## config.mk

```make
export PLATFORM = ihp-sg13g2
export DESIGN_NAME = phy_striped_serializer
export DESIGN_NICKNAME = d
export VERILOG_FILES = /design/src/rtl/phy_striped_serializer.sv
export SDC_FILE = /design/constraint.sdc
export NUM_CORES = 1
export LEC_CHECK = 0
export ABC_AREA = 1
export BUFFER_PORTS_ARGS = -buffer_cell sg13g2_buf_2
export CORE_MARGIN = 20
export CORE_UTILIZATION = 51
export CTS_CLUSTER_SIZE = 7
export DETAILED_ROUTE_END_ITERATION = 7
export GPL_TIMING_DRIVEN = 0
export PLACE_DENSITY = 0.74
export SYNTH_ARGS = -nofsm -noshare
export SYNTH_HDL_FRONTEND = slang
export SYNTH_SLANG_ARGS = --single-unit
export TNS_END_PERCENT = 10
```

## constraint.sdc

```tcl
create_clock -name clk_32f -period 1.8 [get_ports clk_32f]
set_clock_uncertainty 0.1 [all_clocks]
set_input_delay 0.27 -clock clk_32f [delete_from_list [all_inputs] [get_ports clk_32f]]
set_output_delay 0.27 -clock clk_32f [all_outputs]
set_load 0.02 [all_outputs]
```

## src/rtl/phy_striped_serializer.sv

```systemverilog
// ---------------------------------------------------------------------------
// phy_striped_serializer
//
// Stripes parallel words across 1, 2 or 4 serial lanes at bit rate. After
// reset every lane sends SYNC_BYTES COM bytes (8'hBC, MSB first). It then
// idles on COM and accepts a word only at a byte boundary. A word is
// registered, split so that lane k carries bytes k, k+LANES, ..., and sent
// MSB first. Back-to-back words are sent with no gap between them.
//
// Optional feature (macro PHY_SCRAMBLE_EN): each lane has its own scrambler,
// x^16+x^5+x^4+x^3+1 seeded 16'hFFFF. The scrambler is applied to data bits
// only. COM bytes pass through untouched.
//
// Ports
//   clk_32f     in   bit-rate clock, all logic on its rising edge
//   reset       in   synchronous, active-high reset
//   data_in     in   [DATA_W] parallel word, byte j = data_in[8j+7:8j]
//   valid_in    in   data_in holds a word to send
//   ready_out   out  word accepted on a cycle with valid_in && ready_out
//   serial_out  out  [LANES] one registered serial bit per lane
//   active_out  out  registered, high while serial_out carries data bits
// ---------------------------------------------------------------------------
module phy_striped_serializer #(
  parameter int DATA_W     = 32,
  parameter int LANES      = 1,
  parameter int SYNC_BYTES = 2
) (
  input  logic              clk_32f,
  input  logic              reset,
  input  logic [DATA_W-1:0] data_in,
  input  logic              valid_in,
  output logic              ready_out,
  output logic [LANES-1:0]  serial_out,
  output logic              active_out
);

  localparam int BYTES  = DATA_W / (8 * LANES);
  localparam int BYTE_W = (BYTES > 1) ? $clog2(BYTES) : 1;
  localparam int SYNC_W = (SYNC_BYTES > 1) ? $clog2(SYNC_BYTES) : 1;
  localparam int IDX_W  = $clog2(DATA_W);
  localparam logic [7:0] COM = 8'hBC;

  typedef enum logic [1:0] {SYNC, IDLE, DATA} state_t;

  state_t              state, nxt_state;
  logic [2:0]          bit_cnt, nxt_bit;
  logic [BYTE_W-1:0]   byte_cnt, nxt_byte;
  logic [SYNC_W-1:0]   sync_cnt, nxt_sync;
  // The registers hold the bit that is currently on serial_out. 'started' is
  // low for the first cycle after reset: serial_out is still 0 then, so the
  // first edge must emit COM bit 7 without advancing the counters.
  logic                started;
  logic [DATA_W-1:0]   data_reg;
  logic [DATA_W-1:0]   word;
  logic                last_byte, accept;
  logic [LANES-1:0]    raw_bit, data_bit, serial_d;

  assign last_byte = (byte_cnt == BYTE_W'(BYTES - 1));
  // ready_out is decoded from registered state only, so it has no
  // combinational path from valid_in.
  assign ready_out = (bit_cnt == 3'd7) &&
                     ((state == IDLE) || ((state == DATA) && last_byte));
  assign accept    = valid_in && ready_out;

  // NOTE: every signal in an always_comb gets a default first, so no path
  // through the block leaves it unassigned and no latch is inferred.
  always_comb begin
    nxt_state = state;
    nxt_bit   = bit_cnt;
    nxt_byte  = byte_cnt;
    nxt_sync  = sync_cnt;
    if (started) begin
      if (bit_cnt == 3'd7) begin
        nxt_bit = 3'd0;
        unique case (state)
          SYNC: begin
            if (sync_cnt == SYNC_W'(SYNC_BYTES - 1)) begin
              nxt_state = IDLE;
              nxt_sync  = '0;
            end else begin
              nxt_sync = sync_cnt + SYNC_W'(1);
            end
          end
          IDLE: begin
            if (accept) begin
              nxt_state = DATA;
              nxt_byte  = '0;
            end
          end
          DATA: begin
            if (!last_byte) begin
              nxt_byte = byte_cnt + BYTE_W'(1);
            end else begin
              nxt_byte = '0;
              if (!accept) nxt_state = IDLE;
            end
          end
          default: nxt_state = SYNC;
        endcase
      end else begin
        nxt_bit = bit_cnt + 3'd1;
      end
    end
  end

  // On the accepting edge the first bit comes straight from data_in. The
  // rest of the word comes from the captured copy.
  assign word = accept ? data_in : data_reg;

  always_comb begin
    for (int k = 0; k < LANES; k++) begin
      raw_bit[k] = word[IDX_W'(8 * (int'(nxt_byte) * LANES + k) + 7 - int'(nxt_bit))];
    end
  end

`ifdef PHY_SCRAMBLE_EN
  logic [15:0] lfsr_q [LANES];
  logic [15:0] lfsr_d [LANES];

  // The LFSR advances only when a data bit is emitted, so COM bytes and
  // idle time leave every lane's scrambler state untouched.
  always_comb begin
    data_bit = raw_bit;
    for (int k = 0; k < LANES; k++) begin
      lfsr_d[k] = lfsr_q[k];
      if (nxt_state == DATA) begin
        data_bit[k] = raw_bit[k] ^ lfsr_q[k][15];
        lfsr_d[k]   = {lfsr_q[k][14:0],
                       lfsr_q[k][15] ^ lfsr_q[k][4] ^ lfsr_q[k][3] ^ lfsr_q[k][2]};
      end
    end
  end

  always_ff @(posedge clk_32f) begin
    for (int k = 0; k < LANES; k++) begin
      if (reset) lfsr_q[k] <= 16'hFFFF;
      else       lfsr_q[k] <= lfsr_d[k];
    end
  end
`else
  assign data_bit = raw_bit;
`endif

  assign serial_d = (nxt_state == DATA) ? data_bit : {LANES{COM[3'd7 - nxt_bit]}};

  // NOTE: sequential state uses non-blocking assignments only, so every
  // register samples the values from before the edge, whatever the order of
  // the statements.
  always_ff @(posedge clk_32f) begin
    if (reset) begin
      state      <= SYNC;
      bit_cnt    <= 3'd0;
      byte_cnt   <= '0;
      sync_cnt   <= '0;
      started    <= 1'b0;
      serial_out <= '0;
      active_out <= 1'b0;
    end else begin
      state      <= nxt_state;
      bit_cnt    <= nxt_bit;
      byte_cnt   <= nxt_byte;
      sync_cnt   <= nxt_sync;
      started    <= 1'b1;
      serial_out <= serial_d;
      active_out <= (nxt_state == DATA);
    end
  end

  // NOTE: the word store is deliberately not reset. It is only read after an
  // acceptance has written it, so a reset would add fan-out and change nothing.
  always_ff @(posedge clk_32f) begin
    if (accept) data_reg <= data_in;
  end

endmodule

```

Word-level counts from Yosys, hierarchy flattened

Memories as Yosys holds them, arrays and structs flattened.
Index checks and enable logic that the tools add are counted.

Register bits after elaboration: 43
Memory bits (read-only): 8
Bits of input ports: 35
Output and inout bits: 3
Memories kept: 1

Add/subtract/negate cells: 6
$lt $le $gt $ge: 2
Equal/unequal tests: 5
Muxes and demuxes: 22
Reduce and logical (&&, ||, !) cells: 6

Memory list:

| memory           | words | bits a word | read ports | clocked after Yosys merged registers in | wr ports | RTL line | RTL |
|---|---|---|---|---|---|---|---|
| (name not given) | 8     | 1           | 1          | 0                                       | 0        | 144      | `assign serial_d = (nxt_state == DATA) ? data_bit : {LANES{COM[3'd7 - nxt_bit]}};` |

Operators with widths:

| kind                | count |
|---|---|
| $mux 32             | 1 |
| $mux 2              | 10 |
| $lt 5x7->1 const B  | 1 |
| $eq 2x2->1 const B  | 3 |
| $mux 1              | 6 |
| $mux 3              | 2 |
| $pmux 2 s3          | 1 |
| $add 5x3->5 const B | 1 |
| $bmux 1 s5          | 1 |
| $sub 5x3->5         | 1 |
| $lt 3x4->1 const B  | 1 |
| $pmux 2 s2          | 1 |
| $add 3x1->3 const B | 1 |
| $eq 3x3->1 const B  | 1 |
| $logic_and 1x1->1   | 3 |
| $reduce_and 3->1    | 1 |
| $sub 3x3->3 const A | 1 |
| $add 2x1->2 const B | 1 |
| $eq 2x1->1 const B  | 1 |
| $logic_not 2->1     | 1 |
| $add 1x1->1 const B | 1 |
| $logic_or 1x1->1    | 1 |

Logic depth before layout (Yosys ltp)

Word-level depth: 15
Mapped depth: 16
Mapped depth without buffers: 15

Worst setup path after synthesis

OpenSTA, ideal clock, no wires.

Kind: input port to flip-flop
Start point: in valid_in
End point: reg serial_out
Data arrival time: 1.155 ns
Data required time: 1.577 ns
Path slack: 0.421 ns
Stages: 12
Cell sequence: buf_1 -> nand3_1 -> buf_4 -> inv_2 -> nand3b_1 -> nand2_1 -> nor2_1 -> nor2b_2 -> nand3_1 -> nand3_1 -> nand2_1 -> a21oi_1

Longest elaborated chain between the ends: 11
Elaborated cells between the ends (all ways): 19

RTL lines:

| element                                   | RTL line | RTL |
|---|---|---|
| from (decl)                               | 31       | `input logic valid_in,` |
| $logic_and 1x1->1 *                       | 63       | `assign accept = valid_in && ready_out;` |
| $mux 2                                    | 85       | `if (accept) begin` |
| $pmux 2 s2                                | 75       | `unique case (state)` |
| $mux 2                                    | 73       | `if (bit_cnt == 3'd7) begin` |
| $mux 2                                    | 72       | `if (started) begin` |
| $add 5x3->5                               | 112      | `raw_bit[k] = word[IDX_W'(8 * (int'(nxt_byte) * LANES + k) + 7 - int'(nxt_bit))];` |
| $sub 5x3->5                               | 112      |  |
| $bmux 1 s5                                | 112      |  |
| $mux 1 (implied by the code) (2 in a row) | 112      |  |
| $mux 1 *                                  | 144      |  |
| to (signal assigned)                      | 164      | `serial_out <= serial_d;` |
| to (decl)                                 | 33       | `output logic [LANES-1:0] serial_out,` |

Every way passes the cells marked *; elsewhere a longest branch is shown, timed or not. The select of a mux whose other input is x is not followed.
A chain may end at the register's enable or synchronous reset.

Worst setup path after layout

Start point: reg bit_cnt[0]
End point: reg serial_out

Longest elaborated chain between the ends: 13
Elaborated cells between the ends (all ways): 27

RTL lines:

| element                                   | RTL line | RTL |
|---|---|---|
| from (decl)                               | 46       | `logic [2:0] bit_cnt, nxt_bit;` |
| from (signal assigned)                    | 160      | `bit_cnt <= nxt_bit;` |
| $eq 3x3->1                                | 61, 73   |  |
| $logic_and 1x1->1                         | 61       | `assign ready_out = (bit_cnt == 3'd7) &&` |
| $logic_and 1x1->1                         | 63       |  |
| $mux 2                                    | 85       |  |
| $pmux 2 s2                                | 75       |  |
| $mux 2                                    | 73       |  |
| $mux 2                                    | 72       |  |
| $add 5x3->5                               | 112      |  |
| $sub 5x3->5                               | 112      |  |
| $bmux 1 s5                                | 112      |  |
| $mux 1 (implied by the code) (2 in a row) | 112      |  |
| $mux 1 *                                  | 144      |  |

Marks and branches as above.

==> run metrics <==
DRT iter0 DRCs=73; hold slack=0.08868 ns; Max Freq=0.5951 GHz; library cells used by synthesis=24; fill cell count=430; final-report hold violation count=0; vias per cell=5.210; Final Setup Violations=0; Slowest-stage cell, CP=dfrbpq_1; CP endpoint kind=register; area leader, netlist=dfrbpq_1; max-fanout violation count=0; total CTS buffers=9; final setup margin=0.1197 ns; Peak VDD IR=4.010 mV; vias in the first global route=2223; Final min period=1.680 ns; tap cell count=0; htree depth=3; clock slew seen by the registers of the worst setup and hold paths=0.05 ns; Core Area=0.007887 sq mm; Clock Path Buffers=2; setup TNS=0 ns; critical path class=register to register; Power Total=1.844 mW; share of cells above drive strength 1=0.1858; # rows=23; Root Buffer Master=buf_4; Synth Instances=300; WL per Instance=19.97 um; Die H=131.0 um; CP Cell Sequence=and3_2 -> buf_4 -> buf_4 -> buf_2 -> buf_8 -> nand4_1 -> nand3_1 -> nand3_1 -> nand2_1 -> nand3_1 -> nand3_1 -> nand2_1 -> a21oi_1; Setup crit start kind=register; total grt overflow=0; GPL Wtd Cong=0.5050; CP max FO=8; Clock Sink Count=43; worst skew pair latency=0.23 ns; Post-Place Setup Slack=-0.1141 ns; largest net degree at the start of global routing=9; Avg Cell Area, Syn=14.07 sq um; Yosys reg bits=43; Max Cap Viol=0; CTS Hold Bufs=0; DRC Markers=0; CP max stage delay=0.20 ns; Pins Over Slew Limit=0; final core utilization=0.6579; drt pass-1 iters=4; CTS tree=done; die area=0.01715 sq mm; Worst EP required=1.81 ns; status=finished clean; register area share after synthesis=0.4991; top-count cell post-synth=nand2_1; Synth top area share=0.4991; Antenna diodes=0; number of flip-flops in the largest register=32; io pins=38; Starting Density=0.5351; Total GRT Usage=0.06802; Max-slew headroom=0.8702; antenna-violating nets left=0; Final HPWL DP=6461 um; synth cell count leaders=nand2_1 (84), dfrbpq_1 (43), nand3_1 (39); first-pass GRT wire length=13080 um; initial antenna violation count=0; Yosys warning count=1; chip width=131.0 um; pin slew with the least headroom to its limit=0.3254 ns; Post-Syn Area=0.004220 sq mm; leak pwr=186.9 nW; power per cell area=355.4 mW/mm^2; top_reg_cell synth=dfrbpq_1; Detailed Route WL=8166 um; count of input and output buffers=35; fin crit share=0.9335; Area contributors post-synth=dfrbpq_1 (50%), nand2_1 (14%), nand3_1 (8.4%), nand4_1 (4.6%), inv_1 (3.7%); Worst EP arrival=1.69 ns; Min-Delay Path Class=primary input to register; vias=2131; Final #Nets=441; cell with the most instances on the worst path=nand3_1; P&R area growth vs syn=22.96%
==> cells by family after synthesis <==
family	after synthesis	share of synthesized area
XOR/XNOR	1	0.003439
AND/OR/NAND/NOR	194	0.3869
AO/OA/AOI/OAI	17	0.03740
buffers and inverters	44	0.07137
flip-flops	43	0.4991
other	1	0.001720
==> what timing repair did <==
item,CTS,global route
resized for setup,2,17
setup buffers,0,4
pin swaps,0,6
setup endpoints to repair,1,1
hold endpoints to repair,0,0
==> power by group <==
part / switching (mW) / internal (mW)
Sequential: 0.00388 / 1.31
Combinational: 0.0760 / 0.0503
Clock: 0.213 / 0.192
==> metrics by stage <==
step,area (sq um),cells
finish,5189,409
global route,5189,409
floorplan,4525,342
global placement,4843,377
detailed placement,4944,391
CTS,5106,405
==> cell usage in the layout, fill, tap and decap left out <==
master     n
a21o_1     1
a21oi_1    5
a21oi_2    1
and2_1    10
and3_2     1
buf_1     13
buf_2     45
buf_4     15
buf_8      1
dfrbpq_1  40
dfrbpq_2   3
inv_1     34
inv_2      3
nand2_1   83
nand2_2    2
nand2b_1  11
nand3_1   39
nand3b_1   1
nand4_1   18
nor2_1    15
nor2_2     4
nor2b_1    7
nor2b_2    1
nor3_1     2
o21ai_1   10
tiehi     43
xnor2_1    1
==> metal layers <==
layer / global-route usage / up-vias / wire, um
Metal1: - / 1171 / -
Metal4: 0 / 2 / 289
Metal5: 0 / - / 3
Metal2: 0.1717 / 905 / 4312
Metal3: 0.1084 / 53 / 3560
==> critical path, delay by kind of cell, from the launching register on <==
family / cells / cell delay, ns
simple gates: 8 / 0.77
buf+inv: 4 / 0.42
compound gates: 1 / 0.07
flops: 1 / 0.20
==> final cells by class <==
class	instances	area, sq um	share of cell area
multi-input cells	212	1814	0.3497
repair buffers	53	491.7	0.09476
plain buffers	12	121.6	0.02343
clock buffers	9	130.6	0.02517
tie cells	43	312.1	0.06014
inverters	32	179.6	0.03462
flip-flops and latches	43	2112	0.4070
clock inverters	5	27.22	0.005245
==> final timing paths <==
check | startpoint | end | slack [ns] | cells past startpoint
max | bit_cnt[0] | serial_out | 0.12 | 13
min | reset | sync_cnt | 0.09 | 2
max reg2reg | bit_cnt[0] | serial_out | 0.12 | 13
min reg2reg | data_reg[16] | data_reg[16] | 0.19 | 2
Note: power is estimated with default switching activity, not from simulation.
